==> src/rtl/vending_pkg.sv <==
// Shared types and constants for the vending alarm request path.
// Holds the alarm FSM state enum, event bit indices and code width.
package vending_pkg;

   typedef enum logic [1:0] {
      IDLE = 2'd0,
      HOLD = 2'd1,
      GAP  = 2'd2
   } alarm_state_t;

   localparam int EV_W         = 3;
   localparam int EV_FUNDS     = 0;
   localparam int EV_STOCK     = 1;
   localparam int EV_INVALID   = 2;
   localparam int ALARM_CODE_W = 2;

endpackage

==> src/rtl/alarm_tick_counter.sv <==
// Tick-gated counter with synchronous clear and terminal-count compare.
// The limit is a live input so one instance serves both beep phases.
module alarm_tick_counter #(
   parameter int W = 3
) (
   input  logic         clk,
   input  logic         rst,
   input  logic         tick,
   input  logic         clr,
   input  logic [W-1:0] limit,
   output logic         hit
);

   logic [W-1:0] count;

   // Count ticks; clear has priority so a tick in the clear cycle is dropped
   always_ff @(posedge clk or posedge rst) begin
      if (rst) begin
         count <= '0;
      end else if (clr) begin
         count <= '0;
      end else if (tick) begin
         count <= count + 1'b1;
      end
   end

   // This tick is the one that brings the count up to the limit
   assign hit = tick && (count == limit - 1'b1);

endmodule

==> src/rtl/alarm_request_ctrl.sv <==
// Buzzer alarm request controller: latches error events, plays coded beeps.
// Optional saturating drop counter enabled by ALARM_DROP_CNT_EN.
module alarm_request_ctrl
   import vending_pkg::*;
#(
   parameter int ON_TICKS  = 5,
   parameter int GAP_TICKS = 2
) (
   input  logic                    clk,
   input  logic                    rst,
   input  logic                    tick_1s,
   input  logic [EV_W-1:0]         err_event,
   output logic                    start_alarm,
   output logic                    busy,
   output logic [ALARM_CODE_W-1:0] alarm_code
`ifdef ALARM_DROP_CNT_EN
   ,
   output logic [7:0]              drop_count
`endif
);

   localparam int MAX_T = (ON_TICKS > GAP_TICKS) ? ON_TICKS : GAP_TICKS;
   localparam int CNT_W = $clog2(MAX_T + 1);
   localparam logic [CNT_W-1:0] ON_LIM  = CNT_W'(ON_TICKS);
   localparam logic [CNT_W-1:0] GAP_LIM = CNT_W'(GAP_TICKS);

   alarm_state_t state_q, state_n;
   logic [EV_W-1:0] pend_q, pend_n;
   logic [EV_W-1:0] clr_mask;
   logic [EV_W-1:0] sel_mask;
   logic [ALARM_CODE_W-1:0] sel_code;
   logic [1:0] beeps_q, beeps_n;
   logic [ALARM_CODE_W-1:0] code_q, code_n;
   logic start_q, start_n;
   logic busy_q;
   logic cnt_clr;
   logic cnt_hit;
   logic [CNT_W-1:0] limit;

   alarm_tick_counter #(
      .W(CNT_W)
   ) u_tick_cnt (
      .clk  (clk),
      .rst  (rst),
      .tick (tick_1s),
      .clr  (cnt_clr),
      .limit(limit),
      .hit  (cnt_hit)
   );

   // Lowest pending index wins; code doubles as beep count
   always_comb begin
      sel_mask = '0;
      sel_code = '0;
      if (pend_q[EV_FUNDS]) begin
         sel_mask[EV_FUNDS] = 1'b1;
         sel_code = 2'd1;
      end else if (pend_q[EV_STOCK]) begin
         sel_mask[EV_STOCK] = 1'b1;
         sel_code = 2'd2;
      end else if (pend_q[EV_INVALID]) begin
         sel_mask[EV_INVALID] = 1'b1;
         sel_code = 2'd3;
      end
   end

   // Next state and request level; IDLE keeps the counter cleared so a
   // tick on the start edge is never counted
   always_comb begin
      state_n  = state_q;
      beeps_n  = beeps_q;
      code_n   = code_q;
      start_n  = start_q;
      clr_mask = '0;
      cnt_clr  = 1'b0;
      limit    = ON_LIM;
      unique case (state_q)
         IDLE: begin
            cnt_clr = 1'b1;
            if (pend_q != '0) begin
               clr_mask = sel_mask;
               beeps_n  = sel_code;
               code_n   = sel_code;
               start_n  = 1'b1;
               state_n  = HOLD;
            end
         end
         HOLD: begin
            limit = ON_LIM;
            if (cnt_hit) begin
               start_n = 1'b0;
               beeps_n = beeps_q - 2'd1;
               cnt_clr = 1'b1;
               state_n = GAP;
            end
         end
         GAP: begin
            limit = GAP_LIM;
            if (cnt_hit) begin
               cnt_clr = 1'b1;
               if (beeps_q != 2'd0) begin
                  start_n = 1'b1;
                  state_n = HOLD;
               end else begin
                  code_n  = '0;
                  state_n = IDLE;
               end
            end
         end
         default: begin
            state_n = IDLE;
         end
      endcase
   end

   // A new event outranks the clear of the same bit
   assign pend_n = (pend_q & ~clr_mask) | err_event;

   // State, pending bits and registered outputs
   always_ff @(posedge clk or posedge rst) begin
      if (rst) begin
         state_q <= IDLE;
         pend_q  <= '0;
         beeps_q <= '0;
         code_q  <= '0;
         start_q <= 1'b0;
         busy_q  <= 1'b0;
      end else begin
         state_q <= state_n;
         pend_q  <= pend_n;
         beeps_q <= beeps_n;
         code_q  <= code_n;
         start_q <= start_n;
         busy_q  <= (state_n != IDLE);
      end
   end

   assign start_alarm = start_q;
   assign busy        = busy_q;
   assign alarm_code  = code_q;

`ifdef ALARM_DROP_CNT_EN
   logic [7:0] drop_q;
   logic       drop_hit;

   assign drop_hit = |(err_event & pend_q & ~clr_mask);

   // Saturating count of events merged into an already pending bit
   always_ff @(posedge clk or posedge rst) begin
      if (rst) begin
         drop_q <= '0;
      end else if (drop_hit && (drop_q != 8'hFF)) begin
         drop_q <= drop_q + 8'd1;
      end
   end

   assign drop_count = drop_q;
`endif

endmodule

==> config.mk <==
export PLATFORM = asap7
export DESIGN_NAME = alarm_request_ctrl
export DESIGN_NICKNAME = d
export VERILOG_FILES = /design/src/rtl/vending_pkg.sv /design/src/rtl/alarm_tick_counter.sv /design/src/rtl/alarm_request_ctrl.sv
export SDC_FILE = /design/constraint.sdc
export NUM_CORES = 1
export LEC_CHECK = 0
export BUFFER_PORTS_ARGS = -buffer_cell BUFx2_ASAP7_75t_R
export CORE_UTILIZATION = 31
export CORNER = WC
export CTS_CLUSTER_SIZE = 25
export DETAILED_ROUTE_END_ITERATION = 12
export PLACE_DENSITY = 0.6
export SYNTH_ARGS = -nofsm -noshare
export SYNTH_HDL_FRONTEND = slang
export SYNTH_SLANG_ARGS = --single-unit
==> constraint.sdc <==
# times in ps, capacitances in fF
create_clock -name clk -period 1025 [get_ports clk]
set_input_delay 205 -clock clk [delete_from_list [all_inputs] [get_ports clk]]
set_output_delay 205 -clock clk [all_outputs]
set_load 10 [all_outputs]
==> metrics.cfg, run 1 <==
[logic_synthesis]
yosysWarnings=1
synthTopCellsByArea=DFFASRHQNx1, AO21x1, OAI21x1
yosysTopAreaCellShare_pct=41.8
seq_area_frac_synth_pct=41.8
netlist_area_um2=12.7
synth_cell_types=29
synth.largest_area_cell=DFFASRHQNx1
synth_async_sr_flop_share_pct=100
synth_cells=92
syn_area_per_cell_um2=0.138
synthFlopType=DFFASRHQNx1
synth-seq-cells=14

[finish]
syn2layout_area_growth_pct=18.6
multi_input_area_um2=6.02
fillers=203
register_area_um2=5.31
nets=120
n_antenna_cell=0
stdcell_count=159
drive_gt1_share_pct=29.2

[placed_design]
dp_hpwl_um=151
portBuffers=9
dp.cells=155
gp_congestion=0.462

[sta]
rsz0062_at_grt=no
max_freq_mhz=2160
fin_crit_ps=463
finalSetupViolCount=0
tightestPinTransition_ps=186
worst_slew_margin_rel_pct=42.0
fin_crit_sh_pct=45.1
hold_viol=0
drv_slew=0
fin_worst_skew_ps=4.49
setup_tns_ps=0

[routing]
wl_um=200
viasPerCell=5.43
wire_per_inst_um=1.26
drc=0
first_pass_iters=2
num_vias=863
drt_iter0_drc=16
ant_nets=0

[clock_tree]
cts_root_buf=BUFx2
cts_resized=0
cts_buffer_depth=2
cts_setup_buffers=0
path_clk_slew_ps=41
cts_tree=done
clkSinkCount=14
htree_levels=1
hold_buffers=0
clk_latency_ps=63
cts_buffers=3

[global_route]
grtUsageTotal_pct=3.77
grt_max_degree=15
grt_pass1_vias=797
grt-ovfl-total=0
grt_pass1_wl_um=333

[pwr]
leakage_uw=0.135
power.density_nw_per_um2=4350
vdd_drop_max_uv=1030

[setup_path]
path_cells=INVx1, BUFx2
crit_arrival_ps=258
crit_path_start_kind=flip-flop
crit_fanout=3
r2r_end=busy$_DFF_PP0_
slowest_delay_ps=113
worst-endpoint-required_ps=820
crit_cells=2
reg2reg_from=state_q[1]$_DFF_PP0_
critPathBufInv=2
crit_family=flip-flops
reg2reg_depth=5
cp_slowest_cell=DFFASRHQNx1
cp-end-kind=output port
crit_type=flip-flop to output port
reg2reg_slack_ps=629

[outcome]
status=completed

[worst_hold_path]
hold_path_end=alarm_code[0]$_DFFE_PP0P_
hold_depth=1
hold_start=alarm_code[0]$_DFFE_PP0P_
hold_class=flip-flop to flip-flop

[floorplan]
die_w_um=8.40
die_h_um=8.40
ios=10
core_area_um2=39.2
start_util_pct=32.3
floorplan.die_area_um2=70.5
num_rows=23

[job]
max_cap_viol_count=0

layout make-up:
class | instances | area share (%)
sequential | 14 | 35.3
clock buffer | 4 | 2.62
tie | 14 | 4.07
tap | 46 | 8.91
inverter | 15 | 4.75
multi-input combinational | 57 | 40.0
timing repair buffer | 9 | 4.36
through the flow:
stage               hold slack [ps]  cell area, um2  utilization (%)  setup WS (ps)  power, uW
finish                         84.5            15.0             38.4            562       65.5
global route                   88.9            15.0             38.4            553       67.8
CTS                            85.0            15.0             38.4            558       65.7
detailed placement             85.9            14.7             37.3            571       56.6
global placement               84.6            14.7             37.3            576       56.3
floorplan                      79.6            13.3                -            605       54.7
sequential cells by signal, summed over array words and instances, names as in the netlist:
name              count
pend_q                3
u_tick_cnt.count      3
alarm_code            2
beeps_q               2
state_q               2
busy                  1
start_alarm           1
per-layer routing:
layer | wire (um) | track usage [%]
M2 | 86 | 8.50
M3 | 95 | 6.99
M4 | 11 | 1.44
M5 | 6 | 1.64
M6 | 0 | 0
M7 | 0 | 0
cell families after synthesis:
group	share of synthesized area [%]
buf+inv	10.3
other cells	0.345
flops	41.8
simple gates	21.6
fa+ha+maj	1.03
compound gates	23.6
xor+xnor	1.26
power breakdown:
part	total [uW]	internal [uW]	switching (uW)	leakage (uW)
clock network	9.13	4.90	4.22	0.00613
registers	25.7	18.3	7.29	0.0362
logic	30.7	13.2	17.4	0.0927
total	65.5	36.5	28.9	0.135
synth_stat cells (2+ instances only):
master       number
NOR2x1            3
AOI22x1           3
AND3x1            5
DFFASRHQNx1      14
AND2x2            2
INVx2             2
OA211x2           3
OAI21x1           6
NAND2x2           2
BUFx6f            2
OR2x2             2
AO21x1            9
NAND2x1           5
AND4x1            5
BUFx4f            2
OAI22x1           2
OA21x2            2
INVx1            12
layout by cell type (no fill, tap or decap):
cell type,synthesis,layout
OA211x2,3,3
BUFx2,1,12
NAND2x2,2,2
INVx1,12,12
OR3x2,1,1
INVx3,1,1
AND4x1,5,5
BUFx8,0,1
AND3x1,5,5
AND2x2,2,2
MAJx2,1,1
XOR2x2,1,1
OR3x1,1,1
AO21x1,9,9
NOR2x2,1,1
AOI22x1,3,3
DFFASRHQNx1,14,14
TIEHIx1,1,14
AOI21x1,1,1
NOR2x1,3,3
OR2x2,2,2
NAND2x1,5,5
AND4x2,1,1
OAI22x1,2,2
OA21x2,2,2
INVx2,2,2
AO21x2,1,1
OAI21x1,6,6
worst max-delay path by stage:
| stage | to | start | slack, ps |
|---|---|---|---|
| floorplan | beeps_q[1]$_DFFE_PP0P_ | tick_1s | 605 |
| global placement | beeps_q[1]$_DFFE_PP0P_ | tick_1s | 576 |
| detailed placement | beeps_q[1]$_DFFE_PP0P_ | tick_1s | 571 |
| CTS | start_alarm | start_alarm$_DFFE_PP0P_ | 558 |
| global route | start_alarm | start_alarm$_DFFE_PP0P_ | 553 |
| finish | start_alarm | start_alarm$_DFFE_PP0P_ | 562 |
Power figures use the tool's default switching activity.
==> run 2, diff against run 1 <==
Settings changed: PLACE_DENSITY 0.6 to 0.62.
Clock period 1025 ps to 415 ps, I/O delays scaled along.
==> run 2 against run 1 <==
Against the previous run:
- first-iteration DRC count is 56% lower
- cell area increased by 0.77%
- via count down 0.23%
- critical path type is now flip-flop to flip-flop
- largest power group unchanged
==> metrics.cfg, run 2 (same netlist as run 1, synthesis figures left out) <==
[setup_path]
r2r_end=u_tick_cnt.count[0]$_DFFE_PP0P_
crit_fanout=8  ; +5
reg2reg_depth=5  ; unchanged
reg2reg_from=state_q[0]$_DFF_PP0_
cp-endpoint=u_tick_cnt.count[0]$_DFFE_PP0P_
reg2reg_slack_ps=50  ; -580 ps
crit_arrival_ps=403  ; +145 ps
cp_slowest_cell=DFFASRHQNx1
slowest_delay_ps=136  ; +22 ps
crit_type=flip-flop to flip-flop
critPathBufInv=1  ; -1
crit_path_start_kind=flip-flop
crit_family=flip-flops
path_cells=INVx3, OA211x2, OA211x2, MAJx2, NOR2x2
crit_start=state_q[0]$_DFF_PP0_
cp-end-kind=flip-flop
worst-endpoint-required_ps=452  ; -368 ps
crit_cells=5  ; +3
cpMostUsedCell=OA211x2

[global_route]
grtUsageTotal_pct=3.61  ; -0.16 points
grt_max_degree=15  ; unchanged
grt_pass1_vias=817  ; +2.5%
top_usage_layer=M2
use_m3_pct=7.36  ; +0.37 points
grt_use_m4_pct=1.62  ; +0.18 points
grt-ovfl-total=0  ; unchanged
use_m2_pct=7.50  ; -1.0 points
grt_pass1_wl_um=326  ; -2.1%

[clock_tree]
cts_buffer_depth=2  ; unchanged
clkSinkCount=14  ; unchanged
htree_levels=1  ; unchanged
path_clk_slew_ps=36  ; -5 ps
cts_resized=0  ; unchanged
hold_buffers=0  ; unchanged
cts_root_buf=BUFx2
cts_setup_buffers=0  ; unchanged
cts_tree=done
cts_buffers=3  ; unchanged
clk_latency_ps=61  ; -2 ps

[worst_hold_path]
hold_start=err_event[2]
hold_class=input pin to flip-flop
hold_depth=3  ; +2

[placed_design]
dp_hpwl_um=156  ; +3.6%
portBuffers=9  ; unchanged
dp.cells=159  ; +2.6%
gp_congestion=0.458  ; -0.80%
preCtsSetupSlack_ps=51.2  ; -520 ps

[finish]
final_cell_mix=BUFx2, DFFASRHQNx1, TIEHIx1
nets=124  ; +3.3%
stdcell_count=162  ; +1.9%
drive_gt1_share_pct=31.0  ; +1.8 points
syn2layout_area_growth_pct=19.5
final_common_cell=BUFx2
largestRegisters=pend_q x3, u_tick_cnt.count x3
n_antenna_cell=0  ; unchanged
fillers=199  ; -2.0%
utilization_pct=38.6  ; +0.30 points

[floorplan]
num_rows=23  ; unchanged
ios=10  ; unchanged
core_area_um2=39.2  ; unchanged
floorplan.die_area_um2=70.5  ; unchanged
die_w_um=8.40  ; unchanged
die_h_um=8.40  ; unchanged
start_util_pct=32.3  ; unchanged

[sta]
fin_crit_sh_pct=88.1
hold_viol=0  ; unchanged
tightestPinTransition_ps=186  ; +0.252 ps
drv_slew=0  ; unchanged
layout_setup_ws_ps=49.6  ; -513 ps
fin_crit_ps=365
max_freq_mhz=2740
setup_tns_ps=0  ; unchanged
worst_slew_margin_rel_pct=41.9  ; -0.079 points
finalSetupViolCount=0  ; unchanged
fin_worst_skew_ps=4.42  ; -0.0723 ps
fin_hold_ws_ps=40.7  ; -43.8 ps
rsz0062_at_grt=no

[job]
max_cap_viol_count=0  ; unchanged

[pwr]
p_int_uw=85.7  ; +140%
switching_share_pct=45.2  ; +1.1 points
power.density_nw_per_um2=10300  ; +140%
vdd_drop_max_uv=2320  ; +130%
comb_power_share_pct=52.3  ; +5.4 points
leakage_uw=0.137  ; +1.5%
p_sw_uw=70.7  ; +140%
clock_power_share_pct=9.6  ; -4.3 points
power_frac_seq_pct=38.1  ; -1.1 points

[routing]
drc=0  ; unchanged
wl_um=198  ; -1.0%
wire_per_inst_um=1.22  ; -2.8%
drt_iter0_drc=7  ; -9
num_vias=861  ; -0.23%
ant_nets=0  ; unchanged
first_pass_iters=4  ; +2
viasPerCell=5.31  ; -2.1%

[outcome]
status=completed

==> run 2: changes by cell type in the layout (fill, tap and decap cells not counted), sizes merged <==
| cell | change |
|---|---|
| BUF | +3 |
==> run 2: worst min-delay path by stage <==
stage	to	slack (ps)
floorplan	alarm_code[0]$_DFFE_PP0P_	80
global placement	alarm_code[0]$_DFFE_PP0P_	84
detailed placement	alarm_code[0]$_DFFE_PP0P_	83
CTS	pend_q[2]$_DFF_PP0_	41
global route	pend_q[2]$_DFF_PP0_	39
finish	pend_q[2]$_DFF_PP0_	41
==> run 2: metal layers <==
metal	share of wire (%)	up-vias	wire length, um
M7	0	-	0
M2	38	471	76
M5	2.5	0	5
M3	49	38	98
M4	8.1	8	16
M6	0	0	0
M1	-	344	-
==> run 2: power by group through the flow <==
stage / clock network [uW] / logic (uW) / registers, uW
CTS: 15.3 / 82.0 / 59.7
global route: 16.4 / 85.4 / 60.5
floorplan: 0 / 77.3 / 57.6
detailed placement: 0 / 81.7 / 60.6
finish: 14.9 / 81.8 / 59.7
global placement: 0 / 81.2 / 60.4
==> run 2: layout make-up <==
type | instances | area (um2) | share of cell area, %
inverters | 15 | 0.714 | 4.71
repair buffers | 13 | 0.948 | 6.25
flip-flops and latches | 14 | 5.31 | 35.0
well taps | 46 | 1.34 | 8.85
multi-input cells | 57 | 6.02 | 39.7
tie cells | 14 | 0.612 | 4.04
clock buffers | 3 | 0.219 | 1.44
==> run 2: worst reg2reg max path, delay by kind of cell (launching register included) <==
kind / cells / stage delay, ps
flip-flops: 1 / 136
AO/OA/AOI/OAI: 2 / 104
adder cells (fa/ha/maj): 1 / 48
buffers and inverters: 1 / 38
AND/OR/NAND/NOR: 1 / 16
==> run 2: stage by stage <==
step / power, uW / instance area, um2
4_1_cts: 157 / 15.2
6_report: 156 / 15.2
5_1_grt: 162 / 15.2
3_5_place_dp: 142 / 14.9
3_3_place_gp: 142 / 14.9
2_1_floorplan: 135 / 13.3
